**config.mk**
```make
export PLATFORM = asap7
export DESIGN_NAME = link_collision_detector
export DESIGN_NICKNAME = d
export VERILOG_FILES = /design/src/rtl/zelda_pkg.sv /design/src/rtl/box_overlap16.sv /design/src/rtl/link_collision_detector.sv
export SDC_FILE = /design/constraint.sdc
export NUM_CORES = 1
export LEC_CHECK = 0
export ABC_AREA = 1
export BUFFER_PORTS_ARGS = -buffer_cell BUFx2_ASAP7_75t_R
export CAP_MARGIN = 20
export CORE_ASPECT_RATIO = 0.75
export CORE_MARGIN = 1
export CORE_UTILIZATION = 55
export CORNER = BC
export DETAILED_ROUTE_END_ITERATION = 8
export PLACE_DENSITY = 0.88
export SETUP_SLACK_MARGIN = 20.0
export SLEW_MARGIN = 20
export SYNTH_ARGS = -nofsm -noshare
export SYNTH_HDL_FRONTEND = slang
export SYNTH_SLANG_ARGS = --single-unit
```
**constraint.sdc**
```tcl
# times in ps, capacitances in fF
create_clock -name clock -period 1210 [get_ports clock]
set_input_delay 121 -clock clock [delete_from_list [all_inputs] [get_ports clock]]
set_output_delay 121 -clock clock [all_outputs]
set_load 2 [all_outputs]
```
**src/rtl/zelda_pkg.sv**
```systemverilog
// Shared definitions for the player-character blocks: playfield geometry,
// action/direction codes and the collision-map addressing helper.
package zelda_pkg;

  localparam int SCREEN_W   = 320;
  localparam int SCREEN_H   = 240;
  localparam int SPRITE     = 16;
  localparam int CELL_SHIFT = 2;
  localparam int MAP_COLS   = SCREEN_W >> CELL_SHIFT;

  localparam logic [9:0] SCREEN_W10 = 10'(SCREEN_W);
  localparam logic [9:0] SCREEN_H10 = 10'(SCREEN_H);
  localparam logic [9:0] SPRITE10   = 10'(SPRITE);

  typedef enum logic [2:0] {
    NO_ACTION = 3'd0,
    ATTACK    = 3'd1,
    UP        = 3'd2,
    DOWN      = 3'd3,
    LEFT      = 3'd4,
    RIGHT     = 3'd5
  } dir_e;

  typedef enum logic [1:0] {
    S_IDLE,
    S_SCAN,
    S_DRAIN,
    S_FINISH
  } scan_state_e;

  // cell_y*80 + cell_x built from two shifts so no multiplier is inferred
  function automatic logic [12:0] cell_addr(input logic [9:0] px, input logic [9:0] py);
    logic [12:0] cx;
    logic [12:0] cy;
    cx = 13'(px >> CELL_SHIFT);
    cy = 13'(py >> CELL_SHIFT);
    return (cy << 6) + (cy << 4) + cx;
  endfunction

endpackage

```
**src/rtl/box_overlap16.sv**
```systemverilog
// Combinational overlap test between two 16x16 boxes given by their
// top-left corners; touching edges do not count as overlap.
module box_overlap16 (
  input  logic [8:0] ax,
  input  logic [7:0] ay,
  input  logic [8:0] bx,
  input  logic [7:0] by,
  input  logic       en,
  output logic       hit
);

  logic signed [9:0] dx;
  logic signed [9:0] dy;

  assign dx = $signed({1'b0, ax}) - $signed({1'b0, bx});
  assign dy = $signed({2'b0, ay}) - $signed({2'b0, by});

  assign hit = en
             && (dx > -10'sd16) && (dx < 10'sd16)
             && (dy > -10'sd16) && (dy < 10'sd16);

endmodule

```
**src/rtl/link_collision_detector.sv**
```systemverilog
// Evaluates a requested character move: scans the 16 leading-edge pixels
// against the collision-map ROM and tests overlap with three enemy boxes.
module link_collision_detector
  import zelda_pkg::*;
(
  input  logic        clock,
  input  logic        reset,
  input  logic        start,
  input  logic [8:0]  x_pos,
  input  logic [7:0]  y_pos,
  input  logic [2:0]  direction,
  input  logic [26:0] enemy_x,
  input  logic [23:0] enemy_y,
  input  logic [2:0]  enemy_alive,
  output logic [12:0] map_addr,
  input  logic        map_q,
  output logic [3:0]  collision,
  output logic        busy,
  output logic        done
);

  scan_state_e state, state_nx;

  logic [8:0]  lx;
  logic [7:0]  ly;
  logic [2:0]  ldir;
  logic [26:0] lex;
  logic [23:0] ley;
  logic [2:0]  lalive;
  logic [3:0]  idx;
  logic        scan_mode;
  logic        edge_blk;
  logic        rd_pend;
  logic        terrain_acc;

  logic        req_scan;
  logic        req_blk;
  logic [9:0]  in_x10;
  logic [9:0]  in_y10;
  logic [9:0]  x10;
  logic [9:0]  y10;
  logic [9:0]  i10;
  logic [9:0]  px;
  logic [9:0]  py;
  logic [2:0]  hit;

  // Moves whose leading edge would leave the playfield are blocked outright,
  // which also keeps every scanned coordinate inside the map.
  always_comb begin
    in_x10   = {1'b0, x_pos};
    in_y10   = {2'b0, y_pos};
    req_scan = 1'b0;
    req_blk  = 1'b0;
    case (direction)
      UP: begin
        if (in_y10 == '0 || in_x10 + SPRITE10 > SCREEN_W10) req_blk = 1'b1;
        else                                                req_scan = 1'b1;
      end
      DOWN: begin
        if (in_y10 + SPRITE10 >= SCREEN_H10 || in_x10 + SPRITE10 > SCREEN_W10) req_blk = 1'b1;
        else                                                                   req_scan = 1'b1;
      end
      LEFT: begin
        if (in_x10 == '0 || in_y10 + SPRITE10 > SCREEN_H10) req_blk = 1'b1;
        else                                                req_scan = 1'b1;
      end
      RIGHT: begin
        if (in_x10 + SPRITE10 >= SCREEN_W10 || in_y10 + SPRITE10 > SCREEN_H10) req_blk = 1'b1;
        else                                                                   req_scan = 1'b1;
      end
      default: ;
    endcase
  end

  always_comb begin
    x10 = {1'b0, lx};
    y10 = {2'b0, ly};
    i10 = {6'b0, idx};
    px  = x10;
    py  = y10;
    case (ldir)
      UP: begin
        px = x10 + i10;
        py = y10 - 10'd1;
      end
      DOWN: begin
        px = x10 + i10;
        py = y10 + SPRITE10;
      end
      LEFT: begin
        px = x10 - 10'd1;
        py = y10 + i10;
      end
      RIGHT: begin
        px = x10 + SPRITE10;
        py = y10 + i10;
      end
      default: ;
    endcase
  end

  assign map_addr = (state == S_SCAN) ? cell_addr(px, py) : '0;

  for (genvar k = 0; k < 3; k++) begin : g_enemy
    box_overlap16 u_overlap (
      .ax (lx),
      .ay (ly),
      .bx (lex[9*k +: 9]),
      .by (ley[8*k +: 8]),
      .en (lalive[k]),
      .hit(hit[k])
    );
  end

  always_ff @(posedge clock) begin
    if (reset) state <= S_IDLE;
    else       state <= state_nx;
  end

  // Unscanned requests pass through DRAIN so the result lands on the same
  // registered path and done still appears two cycles after start.
  always_comb begin
    state_nx = state;
    busy     = 1'b0;
    done     = 1'b0;
    case (state)
      S_IDLE: begin
        if (start) state_nx = req_scan ? S_SCAN : S_DRAIN;
      end
      S_SCAN: begin
        busy = 1'b1;
        if (idx == 4'd15) state_nx = S_DRAIN;
      end
      S_DRAIN: begin
        busy     = 1'b1;
        state_nx = S_FINISH;
      end
      S_FINISH: begin
        done     = 1'b1;
        state_nx = S_IDLE;
      end
      default: state_nx = S_IDLE;
    endcase
  end

  always_ff @(posedge clock) begin
    if (reset) begin
      lx          <= '0;
      ly          <= '0;
      ldir        <= '0;
      lex         <= '0;
      ley         <= '0;
      lalive      <= '0;
      idx         <= '0;
      scan_mode   <= 1'b0;
      edge_blk    <= 1'b0;
      rd_pend     <= 1'b0;
      terrain_acc <= 1'b0;
      collision   <= '0;
    end else begin
      // ROM data trails the address by one cycle
      rd_pend <= (state == S_SCAN);
      if (rd_pend) terrain_acc <= terrain_acc | map_q;
      case (state)
        S_IDLE: begin
          if (start) begin
            lx          <= x_pos;
            ly          <= y_pos;
            ldir        <= direction;
            lex         <= enemy_x;
            ley         <= enemy_y;
            lalive      <= enemy_alive;
            idx         <= '0;
            scan_mode   <= req_scan;
            edge_blk    <= req_blk;
            terrain_acc <= 1'b0;
          end
        end
        S_SCAN:  idx <= idx + 4'd1;
        S_DRAIN: collision <= {hit, scan_mode ? (terrain_acc | map_q) : edge_blk};
        default: ;
      endcase
    end
  end

endmodule
```
Yosys cells after proc, flatten, opt, wreduce, memory -nomap -nowiden
Cells that the tools add are included.
Widths: inputs -> output; s select.
Word-level totals
  output and inout bits: 19
  memories: 0
  latch bits: 0
  logic and storage cells: 112
  input port bits: 78
  memory bits (read-only): 0
  memory bits (writable): 0
  flip-flop bits (word level): 88
Cells by class
  $lt $le $gt $ge: 16
  reductions and logical operators: 26
  bitwise gates (word level): 1
  mux-type cells: 25
  div/mod/pow operators: 0
  add/subtract/negate cells: 17
  eq/ne operators: 14
  multiply operators: 0
  shift-type cells: 0
Operators by type and width (number)
  $gt 10x5->1 const B: 6
  $lt 10x6->1 const B: 6
  $pmux 10 s3: 2
  $sub 9x9->10: 3
  $sub 8x8->9: 3
  $add 9x5->10 const B: 2
  $add 8x5->9 const B: 2
  $mux 1: 14
  $add 13x12->13: 1
  $add 13x8->13: 1
  $mux 13: 1
  $eq 3x2->1 const B: 4
  $eq 3x3->1 const B: 4
  $logic_and 1x1->1: 12
  $add 9x4->10: 1
  $ge 10x8->1 const B: 1
  $ge 10x9->1 const B: 1
  $gt 10x9->1 const B: 1
  $sub 9x1->10 const B: 1
  $add 8x4->9: 1
  $gt 9x8->1 const B: 1
  $logic_not 9->1: 1
  $sub 8x1->9 const B: 1
  $logic_not 8->1: 1
  other kinds (17): 28

Depth between registers and ports, before layout
Gate-level depths: netlist (run 1).
  depth after elaboration: 8
  depth in mapped cells: 20
  depth with buffers taken out: 19

Cells and area by module
Synthesis (run 1) repeated with hierarchy kept, for this count alone.
Unflattened totals
  cells, all modules: 1169
  area total of the unflattened synthesis: 127.896 um^2
By module, submodules not included
  link_collision_detector: sequential area each 25.661 um^2, area an instance 79.476 um^2, cells each 680, times used 1
  box_overlap16: sequential area each 0.000 um^2, area an instance 16.140 um^2, cells each 163, times used 3

Worst setup path before layout (run 1)
No wires, ideal clock.
  path type: register -> output
  from: register ly[0]
  to: output map_addr[10]
  data required time: 1089.0 ps
  path buffers: 1
  path slack: 663.8 ps
  stages on the path, launching flop included: 21
  arrival time: 425.2 ps
  cells stage by stage: DFFHQNx1 BUFx3 INVx1 NAND2x1 MAJx2 FAx1 INVx1 FAx1 NAND3x1 AOI21x1 NAND2x1 INVx2 NOR2x2 FAx1 FAx1 FAx1 INVx1 OAI21x1 OAI21x1 OAI21x1 AOI21x1
On the way
  word-level cells in the longest chain between the ends: 5
  elaborated cells on any way between the ends: 7
  classes of those cells: 5 x add/sub; 2 x mux
RTL lines
  start, declared: line link_collision_detector.sv:25  | logic [7:0] ly;
  start signal, assigned: line link_collision_detector.sv:168  | ly <= y_pos;
  $sub 8x1->9, or another cell as far along: line link_collision_detector.sv:84  | py = y10 - 10'd1;
  $pmux 10 s3 *: line link_collision_detector.sv:81  | case (ldir)
  $add 13x12->13 *: line zelda_pkg.sv:37  | return (cy << 6) + (cy << 4) + cx;
  $add 13x8->13 *: line zelda_pkg.sv:37
  $mux 13 *: line link_collision_detector.sv:102  | assign map_addr = (state == S_SCAN) ? cell_addr(px, py) : '0;
  end, declared: line link_collision_detector.sv:15  | output logic [12:0] map_addr,
Mark *: on every way between the ends. The rest lies on a longest branch, timed or not.

Worst setup path in the final report (run 1)
Same ends and word-level chain as after synthesis.

==> impl_metrics.yaml, run 1 <==
yosys:
  synthArstFlopShare: 0
  syn_avg_cell_area_um2: 0.1193
  synthFlopType: "DFFHQNx1"
  syn_inst: 897
  ys_ff_latch: 88
  ys_warn_count: 1
  netlist_area_um2: 107.0
  synth_seq_area_share: 0.2398
  ys_types: 45
  mappedNetlistNets: 1001
floorplanning:
  die_w_um: 18.11
  die_area_um2: 254.9
  coreArea_um2: 190.5
  fp-row-count: 44
  start_util: 0.5616
  io_pins: 97
  die_h_um: 14.08
power_and_ir_drop:
  p_leak_uw: 0.07194
  clockPowerShare: 0.136
  p_per_area_nw_per_um2: 5254
  netSwitchingFraction: 0.4268
  internal_power_uw: 345.6
  switchingPower_uw: 257.4
  peakVddDrop_mv: 1.526
  p_comb_frac: 0.588
  sequentialPowerShare: 0.276
timing:
  min_period_over_period: 0.5458
  rsz0062_at_grt: "no"
  finalCriticalPeriod_ps: 660.4
  tightest_slew_ps: 138.3
  skew_ps: 3.311
  relSlewSlack: 0.5679
  maxClockFrequency_mhz: 1514
  fin_ws_ps: 549.6
  setup_viol: 0
  drv_slew: 0
  hold_viol_final: 0
  setup_tns_ps: 0
finish:
  drive_above_1_share: 0.3838
  num_antenna_cells: 0
  nets: 1064
  finalNonFillerCells: 1052
  postLayoutCellArea_um2: 114.8
  area_delta_synth_final_pct: 7.262
cts:
  clock-sinks: 88
  numCtsBuffers: 9
  h-tree-depth: 3
  cts_setup_buffers: 0
  cts_hold_buf: 0
  clk_latency_ps: 49
  tritoncts: "done"
  cts_root_buf: "BUFx4"
  cts_resized: 0
  clk_pin_slew_worst_paths_ps: 19
  ctsLongestPathBuffers: 2
detailed_routing:
  dr.pass1.iters: 4
  wire_per_inst_um: 1.973
  vias: 7803
  via_per_inst: 7.417
  m4WireLength_um: 249
  dr_wl_m3_um: 944
  drc: 0
  drt_wl_total_um: 2076
  wl_m2_um: 795
  ant_nets: 0
  drt_iter0_drc: 150
setup_path:
  path_class: "reg2out"
  required_ps: 1089
  crit_path_frequent_cell: "FAx1"
  path_cells: "INVx1, NAND2x1, MAJx2, FAx1, INVx1, FAx1, NAND3x1, AOI21x1, NAND2x1, INVx2, NOR2x2, FAx1, FAx1, FAx1, INVx1, OAI21x1, OAI21x1, OAI21x1, AOI21x1, BUFx2"
  cp_slowest_cell: "DFFHQNx1"
  r2r_setup_slack_ps: 796
  start_kind: "flip-flop"
  worstPathArrival_ps: 539
  cp_max_fo: 6
  end_kind: "output pin"
  cpPeakStageDelay_ps: 60
placement:
  place.gp.congestion: 0.5931
  place.port_buffers: 96
  place_inst: 1037
  pre_cts_slack_ps: 603.5
  place_hpwl_um: 1665
  postPlaceCellArea_um2: 112.6
global_route:
  grt_overflow: 0
  grt_max_degree: 61
  grt_usage: 0.1016
  grt_pass1_vias: 7148
  grt_pass1_wl_um: 3396
min_path:
  hp-class: "reg2reg"
run_status:
  outcome: "finished, final reports clean"
run:
  cap_violations: 0
==> per-stage QoR <==
stage	power, uW	util	hold slack [ps]
after floorplan	496.4	-	40.41
after global placement	519.5	0.5912	43.04
after detailed placement	523.8	0.5912	42.95
after CTS	602.5	0.6024	43.64
after global routing	623.6	0.6024	45.37
final	603.1	0.6024	43.42
==> placed cells by master, fill, tap and decap left out, types with 3 or more instances in the layout <==
master    Yosys  routed
OA21x2      150     150
INVx1       132     131
BUFx2        33      97
DFFHQNx1     88      88
NOR2x1       63      63
AOI21x1      62      62
OAI21x1      48      48
NAND2x1      48      48
AO21x1       29      29
FAx1         26      26
AND3x1       25      25
XOR2x2       21      21
AND2x2       19      19
NAND3x1      14      14
XNOR2x2      13      13
NOR2x2       11      11
INVx2         9      10
OR4x1         9       9
AO22x1        9       9
BUFx4         1       9
NAND2x2       8       8
AOI22x1       8       8
OR2x2         7       7
OA211x2       7       7
NOR3x1        6       6
AO32x1        5       5
MAJx2         4       4
AOI211x1      4       4
XOR2x1        3       3
OR3x1         3       3
OAI22x1       3       3
AND5x1        3       3
BUFx3         4       3
==> cells in the mapped netlist (11+ instances only) <==
library cell / count / area [um2]
NAND3x1: 14 / 2.245
AO21x1: 29 / 2.537
AND3x1: 25 / 2.187
AOI21x1: 62 / 7.232
OAI21x1: 48 / 5.599
NOR2x2: 11 / 1.604
XOR2x2: 21 / 3.368
DFFHQNx1: 88 / 25.66
FAx1: 26 / 5.307
NOR2x1: 63 / 5.511
BUFx2: 33 / 2.406
AND2x2: 19 / 1.662
XNOR2x2: 13 / 2.085
INVx1: 132 / 5.774
OA21x2: 150 / 15.31
NAND2x1: 48 / 4.199
==> power groups by stage <==
stage / logic (uW) / clock network, uW / registers, uW
6_report: 355 / 82.1 / 166
3_5_place_dp: 353 / 0 / 171
3_3_place_gp: 349 / 0 / 170
4_1_cts: 354 / 81.8 / 166
2_1_floorplan: 339 / 0 / 158
5_1_grt: 371 / 85.0 / 168
==> path summary, 6_finish.rpt <==
check	cells past startpoint	endpoint	from
max	20	map_addr[10]	ly[0]
min	1	edge_blk	edge_blk
max reg2reg	18	collision[1]	ly[2]
min reg2reg	1	edge_blk	edge_blk
==> worst max-delay path, delay by kind of cell (launching register included) <==
kind,cells,cell delay [ps]
and+or+nand+nor,4,98
buffers and inverters,5,85
AOI/OAI and AO/OA,5,67
DFF,1,60
adders and majority gates,6,178
==> registers in the layout, summed over array words and instances, names as in the netlist <==
signal	flops
ley	24
terrain_acc	1
rd_pend	1
lex	27
edge_blk	1
ldir	3
collision	4
idx	4
ly	8
state	2
scan_mode	1
lalive	3
lx	9
==> area by class of cell <==
| type | instances | area (um2) |
|---|---|---|
| clock buffers | 15 | 2.129 |
| fillers | 956 | 75.76 |
| inverters | 145 | 6.648 |
| multi-input cells | 617 | 70.51 |
| flip-flops and latches | 88 | 25.66 |
| well taps | 88 | 2.566 |
| repair buffers | 99 | 7.261 |
==> logic make-up after synthesis <==
family                     after synthesis  synth area share
AOI/OAI and AO/OA                      330            0.3402
xor gates and xnor gates                37           0.05587
adders and majority gates               30           0.05450
buffers and inverters                  192            0.1012
DFF                                     88            0.2398
and+or+nand+nor                        220            0.2083
==> routing by layer <==
| layer | up-vias | track usage | part of all wire |
|---|---|---|---|
| M1 | 3037 | - | - |
| M7 | - | 0 | 0 |
| M5 | 0 | 0.03246 | 0.041 |
| M6 | 0 | 0 | 0 |
| M4 | 72 | 0.02579 | 0.12 |
| M3 | 469 | 0.1883 | 0.45 |
| M2 | 4225 | 0.2506 | 0.38 |
Note: power is estimated with default switching activity, not from simulation.
==> run 2, diff against run 1 <==
--- a/config.mk
+++ b/config.mk
@@ -5,7 +5,7 @@
 export SDC_FILE = /design/constraint.sdc
 export NUM_CORES = 1
 export LEC_CHECK = 0
-export ABC_AREA = 1
+export ABC_AREA = 0
 export BUFFER_PORTS_ARGS = -buffer_cell BUFx2_ASAP7_75t_R
 export CAP_MARGIN = 20
 export CORE_ASPECT_RATIO = 0.75
@@ -13,7 +13,7 @@
 export CORE_UTILIZATION = 55
 export CORNER = BC
 export DETAILED_ROUTE_END_ITERATION = 8
-export PLACE_DENSITY = 0.88
+export PLACE_DENSITY = 0.89
 export SETUP_SLACK_MARGIN = 20.0
 export SLEW_MARGIN = 20
 export SYNTH_ARGS = -nofsm -noshare
==> constraint.sdc (replaced) <==
# times in ps, capacitances in fF
create_clock -name clock -period 630 [get_ports clock]
set_input_delay 63 -clock clock [delete_from_list [all_inputs] [get_ports clock]]
set_output_delay 63 -clock clock [all_outputs]
set_load 2 [all_outputs]
==> impl_metrics.yaml, run 2 <==
run_status:
  outcome: "finished, final reports clean"
yosys:
  syn_avg_cell_area_um2: 0.1233
  yosys.area.top_type_share: 0.2580
  netlist.top_cell.by_area: "DFFHQNx1"
  synth.area.top_cells: "DFFHQNx1 (26%), OA211x2 (10%), XNOR2x2 (6.0%), NAND2x1 (5.8%), FAx1 (5.3%)"
  ys_warn_count: 1
  mappedNetlistNets: 911
  synth_common_cells: "INVx1 (95), DFFHQNx1 (88), OA211x2 (87), NAND2x1 (66), OR2x2 (49)"
  ys_ff_latch: 88
  netlist_area_um2: 99.48
  ys_types: 39
  synth_most_common_cell: "INVx1"
  synthArstFlopShare: 0
  syn_inst: 807
  synth_seq_area_share: 0.2580
  synthFlopType: "DFFHQNx1"
global_route:
  grt_overflow: 0
  grt_max_degree: 78
  grt_pass1_vias: 6712
  grt_pass1_wl_um: 3174
  grt_usage: 0.1028
power_and_ir_drop:
  peakVddDrop_mv: 3.193
  switchingPower_uw: 375.5
  netSwitchingFraction: 0.3803
  p_comb_frac: 0.564
  p_per_area_nw_per_um2: 9283
  sequentialPowerShare: 0.311
  p_leak_uw: 0.07220
  clockPowerShare: 0.125
  internal_power_uw: 611.8
timing:
  tightest_slew_ps: 234.6
  hold_viol_final: 0
  finalCriticalPeriod_ps: 583.2
  rsz0062_at_grt: "no"
  drv_slew: 0
  maxClockFrequency_mhz: 1715
  setup_viol: 0
  relSlewSlack: 0.2670
  setup_tns_ps: 0
  skew_ps: 2.800
  min_period_over_period: 0.9257
setup_path:
  path_class: "reg2out"
  end_kind: "output pin"
  cpPeakStageDelay_ps: 65
  worstPathArrival_ps: 520
  path_cells: "INVx2, AND2x2, AO32x1, OR3x1, NOR2x1, AO21x1, NOR3x1, OR3x1, FAx1, FAx1, INVx1, MAJx2, MAJx2, AOI211x1, OA21x2, OA31x2, BUFx2"
  required_ps: 567
  r2r_setup_slack_ps: 227
  start_kind: "flip-flop"
  path_buf_inv: 3
  r2r_end: "collision[1]"
  reg2reg_depth: 17
  timing.rr.start: "ly[0]"
  crit_family: "adder cells"
  cp_max_fo: 11
  cp_slowest_cell: "DFFHQNx1"
detailed_routing:
  dr.pass1.iters: 4
  via_per_inst: 7.945
  wire_per_inst_um: 2.116
  vias: 7556
  dr_wl_m3_um: 943
  drt_wl_total_um: 2012
  highest_layer: "M5"
  drc: 0
  wl_m2_um: 726
  m4WireLength_um: 271
  ant_nets: 0
  drt_iter0_drc: 212
cts:
  h-tree-depth: 3
  clock-sinks: 88
  clk_latency_ps: 49
  ctsLongestPathBuffers: 2
  cts_root_buf: "BUFx4"
  clk_pin_slew_worst_paths_ps: 18
  tritoncts: "done"
  numCtsBuffers: 9
floorplanning:
  die_h_um: 13.65
  fp-row-count: 42
  start_util: 0.5660
  die_w_um: 17.53
  io_pins: 97
  die_area_um2: 239.2
  coreArea_um2: 175.7
run:
  cap_violations: 0
finish:
  reg_top3: "lex: 27 flops, ley: 24 flops, lx: 9 flops"
  area_delta_synth_final_pct: 6.918
  regMostFlops: "lex"
  drive_above_1_share: 0.4717
  largest_register_ffs: 27
  final_cell_mix: "BUFx2 (99), INVx1 (94), DFFHQNx1 (88)"
  num_antenna_cells: 0
  final_common_cell: "BUFx2"
  nets: 968
  finalNonFillerCells: 951
placement:
  place_inst: 935
  place_hpwl_um: 1550
  place.port_buffers: 96
  place.gp.congestion: 0.6035
min_path:
  hp-class: "in2reg"
  hold_start: "reset"
  hold_path_end: "edge_blk"
  min_path_cells: 2
## run 2: worst max-delay path by stage
stage / startpoint / end / slack, ps / cells past startpoint
3_3_place_gp: ldir[1] / map_addr[11] / 99 / 17
3_5_place_dp: ldir[1] / map_addr[11] / 90 / 17
5_1_grt: idx[0] / map_addr[11] / 31 / 19
6_report: ldir[1] / map_addr[11] / 47 / 17
4_1_cts: ldir[1] / map_addr[11] / 36 / 17
2_1_floorplan: idx[0] / map_addr[11] / 141 / 18
## run 2: stage by stage
stage	hold WS [ps]	power (uW)	util	setup slack [ps]	cell area [um2]
6_report	30.81	987.4	0.6052	46.79	106.4
5_1_grt	28.17	1017	0.6052	30.58	106.4
4_1_cts	29.92	982.2	0.6031	35.85	106.0
3_5_place_dp	41.90	866.0	0.5947	90.45	104.5
3_3_place_gp	41.73	859.0	0.5947	98.84	104.5
2_1_floorplan	40.50	819.8	-	140.9	99.48
## run 2: cell families after synthesis
kind of cell | Yosys count | share of synthesized area
simple gates | 254 | 0.2322
compound gates | 194 | 0.2263
buf+inv | 151 | 0.08970
flops | 88 | 0.2580
fa+ha+maj | 64 | 0.1035
xor+xnor | 56 | 0.09043
## run 2: layout make-up
type,instances,area (um2)
Clock buffer,14,1.487
Sequential cell,88,25.66
Multi-Input combinational cell,568,64.97
Inverter,96,4.243
Tap cell,84,2.449
Timing Repair Buffer,101,7.552
Fill cell,857,69.39
## run 2: worst register-to-register path, delay by kind of cell, from the launching register on
| kind | cells | stage delay, ps |
|---|---|---|
| fa+ha+maj | 7 | 153 |
| buf+inv | 4 | 73 |
| flops | 1 | 49 |
| compound gates | 3 | 58 |
| simple gates | 3 | 63 |
## run 2: routing by layer
metal | vias to the layer above | global-route usage
M1 | 2839 | -
M2 | 4045 | 0.2412
M3 | 598 | 0.1980
M4 | 74 | 0.03054
M5 | 0 | 0.03200
M6 | 0 | 0
M7 | - | 0
## run 2: timing repair
item / in CTS / in global routing
setup buffers: 0 / 0
hold buffers: 0 / 0
endpoints found under the setup margin: 0 / 2
resized for setup: 0 / 2
## run 2: power by group through the flow
stage	logic (uW)	registers (uW)	clock network, uW
final	557	307	123
after detailed placement	552	314	0
after global routing	578	309	130
after global placement	545	314	0
after floorplan	529	291	0
after CTS	553	306	123
==> run 3, diff against run 2 <==
--- a/config.mk
+++ b/config.mk
@@ -8,12 +8,14 @@
 export ABC_AREA = 0
 export BUFFER_PORTS_ARGS = -buffer_cell BUFx2_ASAP7_75t_R
 export CAP_MARGIN = 20
+export CELL_PAD_IN_SITES_DETAIL_PLACEMENT = 0
+export CELL_PAD_IN_SITES_GLOBAL_PLACEMENT = 1
 export CORE_ASPECT_RATIO = 0.75
 export CORE_MARGIN = 1
-export CORE_UTILIZATION = 55
+export CORE_UTILIZATION = 35
 export CORNER = BC
 export DETAILED_ROUTE_END_ITERATION = 8
-export PLACE_DENSITY = 0.89
+export PLACE_DENSITY = 0.77
 export SETUP_SLACK_MARGIN = 20.0
 export SLEW_MARGIN = 20
 export SYNTH_ARGS = -nofsm -noshare
==> impl_metrics.yaml, run 3 (synthesis results as in run 2) <==
run_status:
  outcome: "finished, final reports clean"
power_and_ir_drop:
  p_leak_uw: 0.07361
  p_per_area_nw_per_um2: 9694
  finalPower_uw: 1050
  peakVddDrop_mv: 2.320
min_path:
  hold_start: "reset"
  hp-class: "in2reg"
cts:
  cts_setup_buffers: 0
  cts_root_buf: "BUFx4"
  clock-sinks: 88
  tritoncts: "done"
  cts_hold_buf: 0
  clk_pin_slew_worst_paths_ps: 23
  ctsLongestPathBuffers: 2
  numCtsBuffers: 9
  cts_resized: 0
  clk_latency_ps: 49
  h-tree-depth: 3
floorplanning:
  die_h_um: 16.60
  io_pins: 97
  fp-row-count: 53
  start_util: 0.3576
  die_area_um2: 356.4
  coreArea_um2: 278.2
  die_w_um: 21.47
setup_path:
  timing.rr.start: "ly[0]"
  end_kind: "output pin"
  cp_slowest_cell: "DFFHQNx1"
  worstPathArrival_ps: 521
  path_class: "reg2out"
  cp_max_fo: 11
  cpPeakStageDelay_ps: 66
  crit_path_start: "ldir[1]"
  path_cells: "INVx2, AND2x2, AO32x1, OR3x1, NOR2x1, AO21x1, NOR3x1, OR3x1, FAx1, FAx1, INVx1, MAJx2, MAJx2, AOI211x1, OA21x2, OA31x2, BUFx2"
  start_kind: "flip-flop"
  required_ps: 567
finish:
  area_delta_synth_final_pct: 8.867
  regMostFlops: "lex"
  nets: 969
  nFillCells: 1416
  postLayoutCellArea_um2: 108.3
  num_antenna_cells: 0
  final_common_cell: "BUFx2"
  post-route-util: 0.3893
  reg_top3: "lex: 27 flops, ley: 24 flops, lx: 9 flops"
  largest_register_ffs: 27
  final_cell_mix: "BUFx2 (97), INVx1 (94), DFFHQNx1 (88)"
  drive_above_1_share: 0.4736
placement:
  postPlaceCellArea_um2: 105.6
  place_hpwl_um: 1692
  place.port_buffers: 96
  place.gp.congestion: 0.5736
global_route:
  grt_usage: 0.07294
  grt_max_degree: 72
  grt_pass1_wl_um: 3368
  grt_pass1_vias: 6527
  grt_overflow: 0
timing:
  finalCriticalPeriod_ps: 583.8
  tightest_slew_ps: 214.0
  rsz0062_at_grt: "no"
  relSlewSlack: 0.3312
  hold_viol_final: 0
  skew_ps: 3.582
  maxClockFrequency_mhz: 1713
  setup_tns_ps: 0
  min_period_over_period: 0.9267
  drv_slew: 0
  setup_viol: 0
detailed_routing:
  wire_per_inst_um: 2.204
  drc: 0
  m4WireLength_um: 193
  vias: 7325
  via_per_inst: 7.505
  dr.pass1.iters: 4
  ant_nets: 0
  drt_iter0_drc: 205
  dr_wl_m3_um: 943
  wl_m2_um: 940
  drt_wl_total_um: 2151
run:
  cap_violations: 0
==> run 3: changes by cell type in the layout (fill, tap and decap cells not counted) <==
cell / change
BUFx10: +1
BUFx12: +2
BUFx2: -2
BUFx24: +2
BUFx3: +1
BUFx4f: -1
BUFx6f: -1
INVx3: +1
==> run 3: area by class of cell <==
| type | count | area (um2) | share of cell area |
|---|---|---|---|
| Multi-Input combinational cell | 568 | 64.97 | 0.5999 |
| Sequential cell | 88 | 25.66 | 0.2369 |
| Timing Repair Buffer | 102 | 7.698 | 0.07108 |
| Inverter | 96 | 4.243 | 0.03918 |
| Tap cell | 106 | 3.091 | 0.02854 |
| Clock buffer | 15 | 2.566 | 0.02369 |
| Clock inverter | 1 | 0.07290 | 0.0006731 |
==> run 3: worst max-delay path: cells and delay by family, from the launching register on <==
kind | cells | cell delay (ps)
adder cells (fa/ha/maj) | 4 | 136
AND/OR/NAND/NOR | 5 | 118
AO/OA/AOI/OAI | 5 | 93
flip-flops | 1 | 66
buffers and inverters | 3 | 55
==> run 3: power breakdown <==
group / total, uW / switching, uW / internal, uW / leakage, uW
Clock: 188 / 76.5 / 111 / 0.00238
Sequential: 305 / 47.3 / 257 / 0.0142
Combinational: 558 / 258 / 299 / 0.0570
Total: 1050 / 382 / 668 / 0.0736
==> run 3: worst paths after layout <==
path	depth (start not counted)	end	slack, ps
hold / removal	2	edge_blk	30
setup reg to reg	17	collision[1]	228
hold reg to reg	1	edge_blk	42
setup / recovery	17	map_addr[11]	46
==> run 3: per-stage QoR <==
| step | hold slack [ps] | instances | setup slack [ps] |
|---|---|---|---|
| after floorplan | 40.50 | 807 | 140.9 |
| after global placement | 41.86 | 958 | 93.54 |
| after detailed placement | 41.46 | 960 | 88.27 |
| after CTS | 29.49 | 976 | 33.02 |
| after global routing | 28.08 | 976 | 22.78 |
| final | 30.01 | 976 | 46.19 |
==> run 3: layer usage <==
| metal | vias up | track usage |
|---|---|---|
| M1 | 2840 | - |
| M2 | 4004 | 0.1849 |
| M3 | 401 | 0.1310 |
| M4 | 78 | 0.02074 |
| M5 | 2 | 0.02104 |
| M6 | 0 | 0 |
| M7 | - | 0 |
